===== config.mk =====
export PLATFORM = asap7
export DESIGN_NAME = data_mem_responder
export DESIGN_NICKNAME = d
export VERILOG_FILES = /design/src/rtl/data_mem_responder.sv
export SDC_FILE = /design/constraint.sdc
export NUM_CORES = 1
export LEC_CHECK = 0
export ABC_CLOCK_PERIOD_IN_PS = 268
export BUFFER_PORTS_ARGS = -buffer_cell BUFx2_ASAP7_75t_R
export CAP_MARGIN = 0
export CORE_ASPECT_RATIO = 1.2
export CORE_MARGIN = 1
export CORE_UTILIZATION = 49
export CORNER = TC
export CTS_CLUSTER_SIZE = 28
export DETAILED_ROUTE_END_ITERATION = 7
export GPL_ROUTABILITY_DRIVEN = 0
export PLACE_DENSITY = 0.79
export REMOVE_ABC_BUFFERS = 1
export SLEW_MARGIN = 20
export SYNTH_ARGS = -nofsm -noshare
export SYNTH_HDL_FRONTEND = slang
export SYNTH_SLANG_ARGS = --single-unit
export TNS_END_PERCENT = 10

===== constraint.sdc =====
# times in ps, capacitances in fF
create_clock -name clk -period 268 [get_ports clk]
set_input_delay 40.2 -clock clk [delete_from_list [all_inputs] [get_ports clk]]
set_output_delay 40.2 -clock clk [all_outputs]
set_load 5 [all_outputs]

===== src/rtl/data_mem_responder.sv =====
// CPU data-memory port bridged onto a registered classic bus (cyc/stb/ack) with lane steering and a bus timeout.
// Optional macro UNALIGNED_EXC_EN: misaligned half/word accesses raise mem_unalign instead of being aligned down.
module data_mem_responder #(
    parameter int TIMEOUT = 255
) (
    input  logic        clk,
    input  logic        rst_n,
    input  logic        mem_ren,
    input  logic        mem_wen,
    input  logic [1:0]  mem_type,
    input  logic        mem_ext,
    input  logic [31:0] mem_addr,
    input  logic [31:0] mem_dout,
    output logic [31:0] mem_din,
    output logic        mem_stall,
    output logic        mem_unalign,
    output logic        mem_buserr,
    output logic        bus_cyc,
    output logic        bus_stb,
    output logic        bus_we,
    output logic [29:0] bus_addr,
    output logic [3:0]  bus_sel,
    output logic [31:0] bus_dout,
    input  logic [31:0] bus_din,
    input  logic        bus_ack
);

    localparam logic [1:0] IDLE = 2'd0;
    localparam logic [1:0] BUSY = 2'd1;
    localparam logic [1:0] DONE = 2'd2;

    localparam logic [1:0] TYPE_HALF = 2'b01;
    localparam logic [1:0] TYPE_BYTE = 2'b10;

    localparam logic [7:0] TIMEOUT_LAST = 8'(TIMEOUT - 1);

    logic [1:0]  state;
    logic [7:0]  busy_cnt;
    logic        we_q;
    logic        byte_q;
    logic        half_q;
    logic        ext_q;
    logic [1:0]  low_q;
    logic [31:0] rdata_q;
    logic        buserr_q;

    logic        req;
    logic        is_byte;
    logic        is_half;
    logic        misaligned;
    logic        unalign_hit;
    logic        start;
    logic [1:0]  addr_low;

    // Byte lanes are little-endian: lane 0 carries bits 7:0 of the bus word.
    function automatic logic [3:0] lanes_for(input logic byte_acc, input logic half_acc,
                                             input logic [1:0] low);
        if (byte_acc)
            return 4'b0001 << low;
        if (half_acc)
            return low[1] ? 4'b1100 : 4'b0011;
        return 4'b1111;
    endfunction

    function automatic logic [31:0] replicate(input logic byte_acc, input logic half_acc,
                                              input logic [31:0] d);
        if (byte_acc)
            return {4{d[7:0]}};
        if (half_acc)
            return {2{d[15:0]}};
        return d;
    endfunction

    function automatic logic [31:0] extract(input logic [31:0] w, input logic [1:0] low,
                                            input logic byte_acc, input logic half_acc,
                                            input logic sext);
        logic [7:0]  b;
        logic [15:0] h;
        b = w[{low, 3'b000} +: 8];
        h = low[1] ? w[31:16] : w[15:0];
        if (byte_acc)
            return {{24{sext & b[7]}}, b};
        if (half_acc)
            return {{16{sext & h[15]}}, h};
        return w;
    endfunction

    // NOTE: every signal written in an always_comb gets a default first, so no path can infer a latch.
    always_comb begin
        req        = mem_ren | mem_wen;
        is_byte    = (mem_type == TYPE_BYTE);
        is_half    = (mem_type == TYPE_HALF);
        misaligned = 1'b0;
        addr_low   = mem_addr[1:0];
        if (is_half) begin
            misaligned  = mem_addr[0];
            addr_low[0] = 1'b0;
        end else if (!is_byte) begin
            misaligned = (mem_addr[1:0] != 2'b00);
            addr_low   = 2'b00;
        end
    end

`ifdef UNALIGNED_EXC_EN
    assign unalign_hit = misaligned;
`else
    assign unalign_hit = 1'b0;
`endif

    assign start = (state == IDLE) && req && !unalign_hit;

    // Combinational outputs are gated by rst_n so they read 0 the moment reset asserts.
    assign mem_stall   = rst_n & (start | (state == BUSY));
    assign mem_unalign = rst_n & (state == IDLE) & req & unalign_hit;
    assign mem_buserr  = buserr_q;
    assign mem_din     = ((state == DONE) && !we_q)
                         ? extract(rdata_q, low_q, byte_q, half_q, ext_q) : 32'd0;

    // NOTE: sequential state uses non-blocking assignments so every register samples pre-edge values.
    always_ff @(posedge clk or negedge rst_n) begin
        if (!rst_n) begin
            state    <= IDLE;
            busy_cnt <= 8'd0;
            bus_cyc  <= 1'b0;
            bus_stb  <= 1'b0;
            bus_we   <= 1'b0;
            bus_addr <= 30'd0;
            bus_sel  <= 4'd0;
            bus_dout <= 32'd0;
            we_q     <= 1'b0;
            byte_q   <= 1'b0;
            half_q   <= 1'b0;
            ext_q    <= 1'b0;
            low_q    <= 2'd0;
            rdata_q  <= 32'd0;
            buserr_q <= 1'b0;
        end else begin
            case (state)
                IDLE: begin
                    if (start) begin
                        state    <= BUSY;
                        busy_cnt <= 8'd0;
                        bus_cyc  <= 1'b1;
                        bus_stb  <= 1'b1;
                        bus_we   <= mem_wen;
                        bus_addr <= mem_addr[31:2];
                        bus_sel  <= lanes_for(is_byte, is_half, addr_low);
                        bus_dout <= replicate(is_byte, is_half, mem_dout);
                        we_q     <= mem_wen;
                        byte_q   <= is_byte;
                        half_q   <= is_half;
                        ext_q    <= mem_ext;
                        low_q    <= addr_low;
                        buserr_q <= 1'b0;
                    end
                end
                BUSY: begin
                    if (bus_ack) begin
                        state   <= DONE;
                        rdata_q <= bus_din;
                        bus_cyc <= 1'b0;
                        bus_stb <= 1'b0;
                        bus_we  <= 1'b0;
                    end else if (busy_cnt == TIMEOUT_LAST) begin
                        state    <= DONE;
                        rdata_q  <= 32'd0;
                        buserr_q <= 1'b1;
                        bus_cyc  <= 1'b0;
                        bus_stb  <= 1'b0;
                        bus_we   <= 1'b0;
                    end else begin
                        busy_cnt <= busy_cnt + 8'd1;
                    end
                end
                DONE: begin
                    state    <= IDLE;
                    buserr_q <= 1'b0;
                end
                default: begin
                    state <= IDLE;
                end
            endcase
        end
    end

endmodule


Yosys cells after proc, flatten, opt, wreduce, memory -nomap -nowiden
Cells that the tools add are included.
{ "classes": {"add_sub_neg": 1, "n_eq_ne": 10, "n_shift": 2, "mux": 48, "n_bitwise": 5, "n_reduce_logical": 13} }
{ "op_table": {"columns": ["cell", "n"], "rows": [
  ["2-to-1 mux 32 bit", 11],
  ["indexed part select 32 x 6 -> 8 bit", 1],
  ["2-to-1 mux 8 bit", 3],
  ["2-to-1 mux 4 bit", 5],
  ["2-to-1 mux 1 bit", 19],
  ["2-to-1 mux 16 bit", 1],
  ["one-hot mux 8 bit (2 select lines)", 1],
  ["adder 8 x 1 -> 8 bit, second input constant", 1],
  ["== test 8 bit, second input constant", 1],
  ["2-to-1 mux 2 bit", 4],
  ["AND reduction 4 bit", 2],
  ["AND reduction 2 bit", 3],
  ["== test 2 x 1 -> 1 bit, second input constant", 2],
  ["== test 2 bit, second input constant", 2],
  ["inequality test 2 x 1 -> 1 bit, second input constant", 2],
  ["inequality test 2 bit, second input constant", 2],
  ["one-hot mux 1 bit (2 select lines)", 2],
  ["one-hot mux 2 bit (2 select lines)", 1],
  ["nonzero test 2 bit", 2],
  ["<< shifter 1 x 2 -> 4 bit, first input constant", 1],
  ["bitwise AND 1 bit", 3],
  ["inequality test 3 x 2 -> 1 bit, second input constant", 1],
  ["one-hot mux 1 bit (3 select lines)", 1],
  ["AND reduction 3 bit", 1],
  ["other kinds (5)", 7]
]} }
{ "totals": {"register_bits": 117, "input_bits": 104, "output_inout_bits": 104, "word_cells": 93} }

Depth between registers and ports, before layout
Gate-level depths: netlist of run 1.
{ "depth": {"ltp_word": 9, "depth_mapped": 6, "depth_no_buf": 4} }

Worst setup path after synthesis of run 1
No wires, ideal clock.
{ "synth_timing": {"path_kind": "reg2out", "startpoint": "reg low_q[1]", "endpoint": "out mem_din[11]", "arrival_time_ps": 253.0, "required_ps": 227.8, "slack_ps": -25.2, "stages_incl_launch_ff": 7, "n_path_buf": 3, "cell_sequence": "DFFASRHQNx1 BUFx2 BUFx2 OA211x2 OA21x2 BUFx2 OA21x2"} }
{ "synth_via": {"elab_chain_len": 7, "word_cells_on_any_way": 8, "classes_between": "shift (1); mux (6); bitwise (1)"} }
{ "synth_lines": {"columns": ["element", "line", "text"], "rows": [
  ["start: declaration", "43", "logic [1:0] low_q;"],
  ["start signal: assignment", "153", "low_q <= addr_low;"],
  ["indexed part select 32 x 6 -> 8 bit", "79", "b = w[{low, 3'b000} +: 8];"],
  ["bitwise AND 1 bit", "82", "return {{24{sext & b[7]}}, b};"],
  ["2-to-1 mux 32 bit", "81", "if (byte_acc)"],
  ["2-to-1 mux 32 bit", "83", "if (half_acc)"],
  ["2-to-1 mux 32 bit", "85", "return w;"],
  ["2-to-1 mux 32 bit *", "83", null],
  ["2-to-1 mux 32 bit *", "117", "? extract(rdata_q, low_q, byte_q, half_q, ext_q) : 32'd0;"],
  ["end: declaration", "14", "output logic [31:0] mem_din,"]
]} }
Mark *: on every way between the ends. The rest lies on a longest branch, timed or not. The select of a mux whose other input is x is not followed.

Final worst setup path of run 1
{ "layout_timing": {"startpoint": "reg low_q[1]", "endpoint": "out mem_din[4]"} }
{ "layout_via": {"elab_chain_len": 6, "word_cells_on_any_way": 7, "classes_between": "shift (1); mux (6)"} }
{ "layout_lines": {"columns": ["element", "line"], "rows": [
  ["indexed part select 32 x 6 -> 8 bit", "79"],
  ["2-to-1 mux 32 bit", "81"],
  ["2-to-1 mux 32 bit", "83"],
  ["2-to-1 mux 32 bit", "85"],
  ["2-to-1 mux 32 bit *", "83"],
  ["2-to-1 mux 32 bit *", "117"]
]} }
Marked as above.

==> results of run 1 <==
-- stage by stage --
step | worst slack, ps | instances | total power, mW | instance area (um^2) | hold WS (ps)
floorplan | -208 | 797 | 2.28 | 97.2 | 19.0
global placement | -15.3 | 1167 | 2.74 | 121 | 57.1
detailed placement | -16.6 | 1167 | 2.76 | 121 | 57.1
CTS | -102 | 1324 | 3.38 | 137 | 0.359
global route | -111 | 1331 | 3.50 | 137 | 1.85
finish | -102 | 1331 | 3.39 | 137 | 0.497
-- flip-flops by register name (all words and copies together) (netlist names), 2 cells and up --
name      flops
bus_dout     32
rdata_q      32
bus_addr     30
busy_cnt      8
bus_sel       4
low_q         2
state         2
-- path summary, 6_finish.rpt --
path	from	end	slack (ps)	cells past startpoint
max	low_q[1]	mem_din[4]	-102	7
min	rst_n	bus_dout[17]	0.5	2
min reg2reg	bus_sel[1]	bus_sel[1]	57	1
max in group asynchronous	rst_n	bus_addr[26]	209	2
max reg2reg	state[0]	bus_dout[20]	-2	5
min in group clk	mem_ren	mem_buserr	4	4
-- cell usage after synthesis --
| cell | n |
|---|---|
| OA21x2 | 51 |
| AOI21x1 | 10 |
| AO32x1 | 35 |
| NOR2x1 | 6 |
| AO211x2 | 1 |
| OR4x1 | 2 |
| AO22x1 | 1 |
| BUFx3 | 1 |
| AOI211x1 | 1 |
| TIELOx1 | 1 |
| AND4x1 | 2 |
| AO221x1 | 11 |
| INVx1 | 141 |
| AO21x1 | 74 |
| AND3x1 | 31 |
| OAI21x1 | 3 |
| NAND2x1 | 42 |
| BUFx6f | 3 |
| TIEHIx1 | 1 |
| OA211x2 | 48 |
| XOR2x2 | 1 |
| AND5x1 | 1 |
| AO21x2 | 1 |
| AND2x2 | 75 |
| BUFx2 | 50 |
| OR3x1 | 23 |
| DFFASRHQNx1 | 117 |
| OR5x1 | 1 |
| NOR3x1 | 1 |
-- what timing repair did --
item	in CTS	in global routing
endpoints found under the hold margin	92	7
pin swaps	2	14
gates resized for setup	69	2
hold buffers	125	7
setup endpoints to repair	65	80
-- cell families after synthesis --
| group | synth area share, % |
|---|---|
| DFF | 46.0 |
| buffers and inverters | 10.7 |
| AOI/OAI and AO/OA | 26.1 |
| other | 0.0908 |
| and+or+nand+nor | 16.9 |
| xor gates and xnor gates | 0.166 |
-- power by group through the flow --
stage	Clock [mW]	Sequential [mW]	Combinational [mW]
finish	0.568	0.991	1.83
global route	0.590	1.00	1.90
CTS	0.572	0.990	1.81
detailed placement	0	0.999	1.76
global placement	0	0.995	1.75
floorplan	0	1.04	1.24
-- cell type report --
cell class | instances | area (um^2)
Tap cell | 112 | 3.27
Sequential cell | 117 | 44.4
Timing Repair Buffer | 390 | 31.4
Fill cell | 949 | 55.4
Inverter | 141 | 6.18
Tie cell | 118 | 5.16
Multi-Input combinational cell | 421 | 41.6
Clock buffer | 18 | 3.57
Clock inverter | 14 | 1.69
-- metal layers --
| metal | part of all wire (%) | vias to the layer above | GRT usage (%) | wire length [um] |
|---|---|---|---|---|
| M4 | 14 | 110 | 5.46 | 341 |
| M6 | 0 | 0 | 0 | 0 |
| M7 | 0 | - | 0 | 0 |
| M2 | 31 | 4628 | 24.3 | 777 |
| M5 | 3.5 | 0 | 3.18 | 88 |
| M3 | 52 | 698 | 25.6 | 1300 |
| M1 | - | 3291 | - | - |
==> flow_metrics.py, run 1 <==
metrics = {
    "cts": {
        "h-tree-depth": 4,
        "cts.clk_slew.worst_paths_ps": 16,
        "clock_path_buffers": 2,
        "cts_setup_buffers": 0,
        "ctsRootBufferMaster": "BUFx4",
        "cts_sinks": 117,
        "clock_latency_ps": 84,
        "cts_tree": "built",
        "numCtsBuffers": 17,
    },
    "pwr": {
        "power_frac_comb_pct": 54.0,
        "p_leak_nw": 108,
        "p_per_area_nw_per_um2": 24700,
        "intPower_mw": 1.99,
        "vdd_drop_max_mv": 7.42,
        "clkPwrFrac_pct": 16.8,
        "seq_power_share_pct": 29.3,
        "switching_power_mw": 1.40,
        "swShare_pct": 41.3,
    },
    "timing": {
        "fin_setup_tns_ps": -3113,
        "finClkSkew_ps": 5.39,
        "relSlewSlack_pct": 40.1,
        "clock.fmax_mhz": 2700,
        "period_needed_ps": 370,
        "rsz0062_at_grt": "yes",
        "post-route-period-util_pct": 138,
        "setup_viol": 34,
        "finalHoldViolCount": 0,
        "fin_ws_ps": -102,
        "worst_pin_slew_ps": 192,
        "slew_violations": 0,
    },
    "worst_setup_path": {
        "cp.arrival_ps": 330,
        "cp_max_fo": 9,
        "crit_path_end_kind": "primary output",
        "start_kind": "flip-flop",
        "cp_top_family": "buffers and inverters",
        "crit_buf_inv": 4,
        "slowest_stage": "DFFASRHQNx1",
        "crit_path_max_incr_delay_ps": 64,
        "path_class": "reg2out",
        "worst_ep_required_time_ps": 228,
        "path_cells": "BUFx6f -> BUFx3 -> OR3x1 -> OA211x2 -> INVx1 -> AND3x1 -> BUFx3",
        "cpMostUsedCell": "BUFx3",
    },
    "min_path": {
        "hold_path.class": "in2async",
    },
    "global_routing": {
        "gr-total-overflow": 0,
        "grt_max_degree": 118,
        "grt.total_usage_pct": 12.0,
        "grt_pass1_wl_um": 3980,
        "first_global_vias": 8319,
    },
    "drt": {
        "drt_iter0_drc": 195,
        "avgViaCountPerCell": 6.56,
        "drc_errors": 0,
        "drtPass1Iterations": 4,
        "routed_wl_um": 2510,
        "post_drt_wl_per_cell_um": 1.88,
        "antenna_left": 0,
        "vias": 8727,
    },
    "synthesis": {
        "avgSynthCellArea_um2": 0.131,
        "syn-instance-count": 735,
        "yosysTopAreaCell": "DFFASRHQNx1",
        "synth_area_leaders": "DFFASRHQNx1 (46%), AND2x2 (6.8%), AO21x1 (6.7%), INVx1 (6.4%), OA211x2 (5.8%)",
        "ys_seq_elements": 117,
        "ys_types": 29,
        "syn-cell-area_um2": 96.3,
        "yosysWarnings": 1,
        "synth_top_area_share_pct": 46.0,
        "ys_seq_area_share_pct": 46.0,
    },
    "cells_and_area": {
        "syn_to_final_growth_pct": 42.5,
        "mostFrequentLayoutCell": "BUFx2",
        "diodes": 0,
        "drive_gt1_share_pct": 49.3,
        "final_cell_mix": "BUFx2 (306), INVx1 (140), DFFASRHQNx1 (117), TIEHIx1 (117)",
        "final_util_pct": 71.2,
        "nNetsFinal": 1310,
    },
    "die": {
        "coreArea_um2": 193,
        "start_util_pct": 50.0,
        "rows": 56,
        "dieArea_um2": 257,
        "io_pins": 208,
        "die_w_um": 14.8,
        "die_h_um": 17.4,
    },
    "placement": {
        "io_buffers": 206,
        "hpwlAfterDp_um": 1740,
    },
    "run_status": {
        "failed_checks": "negative setup slack",
        "status": "finished, violations left",
    },
    "run": {
        "maxCapViolations": 0,
    },
}
Note: power is estimated with default switching activity, not from simulation.
==> inputs of run 2 (changes only) <==
- CORE_UTILIZATION: 49 -> 29
- PLACE_DENSITY: 0.79 -> default
==> flow_metrics.py, run 2 (synthesized netlist as in run 1, its figures left out) <==
metrics = {
    "placement": {
        "io_buffers": 206,
        "hpwlAfterDp_um": 1900,
        "placed_area_um2": 122,
        "post-place-ws_ps": -29.0,
        "numPlacedInstances": 1204,
    },
    "cells_and_area": {
        "diodes": 0,
        "drive_gt1_share_pct": 49.7,
        "final_util_pct": 42.9,
        "syn_to_final_growth_pct": 45.6,
        "final_cell_mix": "BUFx2 (309), INVx1 (139), DFFASRHQNx1 (117), TIEHIx1 (117), AND2x2 (75)",
        "reg_top3": "bus_dout x32, rdata_q x32, bus_addr x30",
        "mostFrequentLayoutCell": "BUFx2",
        "nNetsFinal": 1320,
        "fin_cells": 1375,
        "stdcell_area_um2": 140,
    },
    "pwr": {
        "swShare_pct": 39.4,
        "vdd_drop_max_mv": 9.02,
        "intPower_mw": 2.12,
        "power_frac_comb_pct": 54.1,
        "total_power_mw": 3.50,
        "p_leak_nw": 112,
        "switching_power_mw": 1.38,
        "p_per_area_nw_per_um2": 25000,
        "clkPwrFrac_pct": 17.8,
        "seq_power_share_pct": 28.1,
    },
    "worst_setup_path": {
        "worst_ep_required_time_ps": 228,
        "path_class": "reg2out",
        "cp.arrival_ps": 333,
        "crit_path_end_kind": "primary output",
        "cp_max_fo": 18,
        "start_kind": "flip-flop",
    },
    "global_routing": {
        "grt.busiest_layer": "M3",
        "gr-total-overflow": 0,
        "grt.total_usage_pct": 8.19,
        "grt_use_m3_pct": 17.5,
        "grt_pass1_wl_um": 4280,
        "grt.m2_usage_pct": 16.4,
        "grt_max_degree": 118,
        "first_global_vias": 8536,
        "grt_use_m4_pct": 3.56,
    },
    "cts": {
        "h-tree-depth": 4,
        "clock_latency_ps": 83,
        "numCtsBuffers": 17,
        "cts.clk_slew.worst_paths_ps": 14,
        "cts_sinks": 117,
        "cts_tree": "built",
        "ctsRootBufferMaster": "BUFx4",
        "clock_path_buffers": 2,
    },
    "timing": {
        "post-route-period-util_pct": 139,
        "clock.fmax_mhz": 2680,
        "fin_setup_tns_ps": -3289,
        "period_needed_ps": 373,
        "setup_viol": 33,
        "finClkSkew_ps": 4.29,
        "slew_violations": 74,
        "worst_pin_slew_ps": 468,
        "rsz0062_at_grt": "yes",
        "finalHoldViolCount": 16,
        "relSlewSlack_pct": -46.2,
        "fin_ws_ps": -105,
        "holdWs_ps": -16.1,
    },
    "run": {
        "maxCapViolations": 0,
    },
    "drt": {
        "drtPass1Iterations": 4,
        "post_drt_wl_per_cell_um": 1.98,
        "routed_wl_um": 2720,
        "antenna_left": 0,
        "vias": 8749,
        "drc_errors": 0,
        "avgViaCountPerCell": 6.36,
        "drt_iter0_drc": 186,
    },
    "run_status": {
        "status": "finished, violations left",
        "failed_checks": "negative hold slack, max-slew violations, negative setup slack",
    },
    "die": {
        "rows": 73,
        "coreArea_um2": 327,
        "io_pins": 208,
        "die_h_um": 22.0,
        "die_w_um": 18.6,
        "start_util_pct": 29.5,
        "dieArea_um2": 409,
    },
    "min_path": {
        "hold_path.class": "in2async",
    },
}
==> run 2: layout make-up <==
type	instances	area, um^2
timing repair buffer	396	32.8
multi-input combinational	425	42.0
sequential	117	44.4
tap	146	4.26
clock inverter	4	0.321
tie	118	5.16
fill	1660	186
clock buffer	28	5.23
inverter	141	6.20
==> run 2: power by group through the flow <==
stage | Combinational (mW) | Clock, mW | Sequential [mW]
6_report | 1.89 | 0.622 | 0.985
4_1_cts | 1.88 | 0.632 | 0.985
3_5_place_dp | 1.80 | 0 | 0.997
5_1_grt | 1.99 | 0.649 | 0.998
2_1_floorplan | 1.24 | 0 | 1.04
3_3_place_gp | 1.80 | 0 | 0.995
==> run 2: worst max-delay path, cell delays in order (launching register included) <==
cell and delay (ps):
DFFASRHQNx1 69, BUFx6f 31, NOR2x1 17, BUFx6f 28
NAND2x1 12, OA211x2 36, OA21x2 26, BUFx6f 20
==> run 2: what timing repair did <==
item | CTS | global route
gates cloned | 5 | 0
endpoints found under the hold margin | 98 | 25
hold buffers | 132 | 1
setup buffers | 1 | 0
setup endpoints to repair | 38 | 50
gates resized for setup | 78 | 6
pin swaps | 5 | 6
==> run 2: final timing paths <==
path / startpoint / to / slack (ps) / cells past startpoint
worst max-delay path: low_q[1] / mem_din[8] / -105 / 7
worst min-delay path: rst_n / bus_addr[11] / -16 / 3
worst max register to register: busy_cnt[2] / busy_cnt[6] / 0.7 / 5
worst min register to register: bus_sel[0] / bus_sel[0] / 57 / 1
max in group asynchronous: rst_n / rdata_q[14] / 118 / 3
min in group clk: mem_addr[1] / low_q[1] / 6 / 3
==> run 2: layer usage <==
metal	routed length, um	part of all wire [%]
M7	0	0
M6	0	0
M5	93	3.4
M4	277	10
M3	1390	51
M2	960	35
==> inputs of run 3 (changes only) <==
- CELL_PAD_IN_SITES_DETAIL_PLACEMENT: default -> 0
- CELL_PAD_IN_SITES_GLOBAL_PLACEMENT: default -> 1
- PLACE_DENSITY: default -> 0.72
==> flow_metrics.py, run 3 (synthesized netlist as in run 1, its figures left out) <==
metrics = {
    "run_status": {
        "status": "finished, violations left",
        "failed_checks": "negative setup slack",
    },
    "global_routing": {
        "grt_max_degree": 65,
        "grt_pass1_wl_um": 4200,
        "grt.total_usage_pct": 8.05,
        "gr-total-overflow": 0,
        "first_global_vias": 8394,
    },
    "cts": {
        "clock_path_buffers": 2,
        "h-tree-depth": 4,
        "numCtsBuffers": 17,
        "ctsRootBufferMaster": "BUFx4",
        "clock_latency_ps": 84,
        "cts.clk_slew.worst_paths_ps": 15,
        "cts_sinks": 117,
        "cts_tree": "built",
    },
    "timing": {
        "post-route-period-util_pct": 137,
        "slew_violations": 0,
        "setup_viol": 34,
        "finalHoldViolCount": 0,
        "relSlewSlack_pct": 42.4,
        "fin_ws_ps": -98.4,
        "worst_pin_slew_ps": 184,
        "fin_setup_tns_ps": -3089,
        "rsz0062_at_grt": "yes",
        "finClkSkew_ps": 5.87,
        "clock.fmax_mhz": 2730,
        "period_needed_ps": 366,
    },
    "cells_and_area": {
        "stdcell_area_um2": 139,
        "final_util_pct": 42.5,
        "reg_top3": "bus_dout x32, rdata_q x32, bus_addr x30",
        "syn_to_final_growth_pct": 44.1,
        "nNetsFinal": 1322,
        "diodes": 0,
        "final_cell_mix": "BUFx2 (327), INVx1 (140), DFFASRHQNx1 (117), TIEHIx1 (117), AND2x2 (75)",
        "mostFrequentLayoutCell": "BUFx2",
        "drive_gt1_share_pct": 49.7,
    },
    "pwr": {
        "vdd_drop_max_mv": 6.65,
        "p_leak_nw": 108,
        "p_per_area_nw_per_um2": 24700,
    },
    "worst_setup_path": {
        "crit_path_end_kind": "primary output",
        "cp_max_fo": 19,
        "cp_top_family": "buffers and inverters",
        "path_class": "reg2out",
        "cpMostUsedCell": "BUFx6f",
        "worst_ep_required_time_ps": 228,
        "path_cells": "BUFx6f -> BUFx6f -> OR3x1 -> OA211x2 -> INVx1 -> AND3x1 -> BUFx3",
        "crit_buf_inv": 4,
        "crit_path_max_incr_delay_ps": 60,
        "cp.arrival_ps": 326,
        "start_kind": "flip-flop",
        "slowest_stage": "DFFASRHQNx1",
    },
    "drt": {
        "vias": 8482,
        "post_drt_wl_per_cell_um": 1.96,
        "drtPass1Iterations": 4,
        "avgViaCountPerCell": 6.17,
        "routed_wl_um": 2690,
        "drt_iter0_drc": 241,
        "drc_errors": 0,
        "antenna_left": 0,
    },
    "die": {
        "die_h_um": 22.0,
        "start_util_pct": 29.5,
        "die_w_um": 18.6,
        "io_pins": 208,
        "dieArea_um2": 409,
        "coreArea_um2": 327,
        "rows": 73,
    },
    "placement": {
        "placed_area_um2": 123,
        "io_buffers": 206,
        "hpwlAfterDp_um": 1950,
    },
    "run": {
        "maxCapViolations": 0,
    },
    "min_path": {
        "hold_path.class": "in2reg",
    },
}
[run 3: cell count changes in the layout (fill, tap and decap cells not counted), moves of 2 or more]
cell	previous run	this run
BUFx10	21	19
BUFx12f	3	1
BUFx4f	5	0
INVx4	2	0
BUFx6f	33	28
OA21x2	54	51
BUFx3	48	50
BUFx2	309	327
[run 3: final cells by class]
type,count,area (um^2)
fillers,1764,188
inverters,141,6.18
well taps,146,4.26
multi-input cells,421,41.6
clock buffers,27,4.80
tie cells,118,5.16
flip-flops and latches,117,44.4
clock inverters,2,0.146
repair buffers,402,32.3
[run 3: timing repair]
action / CTS / global route
endpoints found under the setup margin: 36 / 41
hold buffers: 135 / 1
resized for setup: 34 / 4
setup buffers: 0 / 0
endpoints found under the hold margin: 163 / 1
pin swaps: 5 / 3
[run 3: metrics by stage]
step           total power [mW]  setup WS, ps  cells  hold WS [ps]
4_1_cts                    3.44          -102   1373         0.272
2_1_floorplan              2.28          -208    797          19.0
5_1_grt                    3.56          -112   1374          1.62
3_3_place_gp               2.81         -13.7   1209          56.8
3_5_place_dp               2.82         -16.0   1209          57.2
6_report                   3.43         -98.4   1374          7.08
[run 3: worst paths after layout]
kind / cells after the start / to / slack, ps / start
max in group asynchronous: 3 / bus_addr[0] / 198 / rst_n
min in group asynchronous: 3 / bus_dout[9] / 14 / rst_n
setup reg to reg: 5 / busy_cnt[6] / -0.01 / busy_cnt[5]
setup / recovery: 7 / mem_din[5] / -98 / low_q[1]
hold / removal: 4 / mem_buserr / 7 / mem_ren
hold reg to reg: 1 / bus_sel[1] / 57 / bus_sel[1]
[run 3: per-layer routing]
| layer | up-vias | global-route usage (%) | wire, um |
|---|---|---|---|
| M1 | 3312 | - | - |
| M2 | 4584 | 17.0 | 1010 |
| M3 | 466 | 16.7 | 1340 |
| M4 | 118 | 3.13 | 234 |
| M5 | 2 | 2.43 | 105 |
| M6 | 0 | 0 | 0 |
| M7 | - | 0 | 0 |
[run 3: where the power goes]
part	switching, mW	internal [mW]	leakage [nW]
Sequential	0.138	0.850	20.0
Clock	0.210	0.361	7.09
Combinational	1.00	0.865	81.2
[run 3: worst reg2reg max path, delay by kind of cell (launching register included)]
family | cells | stage delay (ps)
AO/OA/AOI/OAI | 2 | 73
buffers and inverters | 1 | 23
flip-flops | 1 | 62
AND/OR/NAND/NOR | 2 | 88
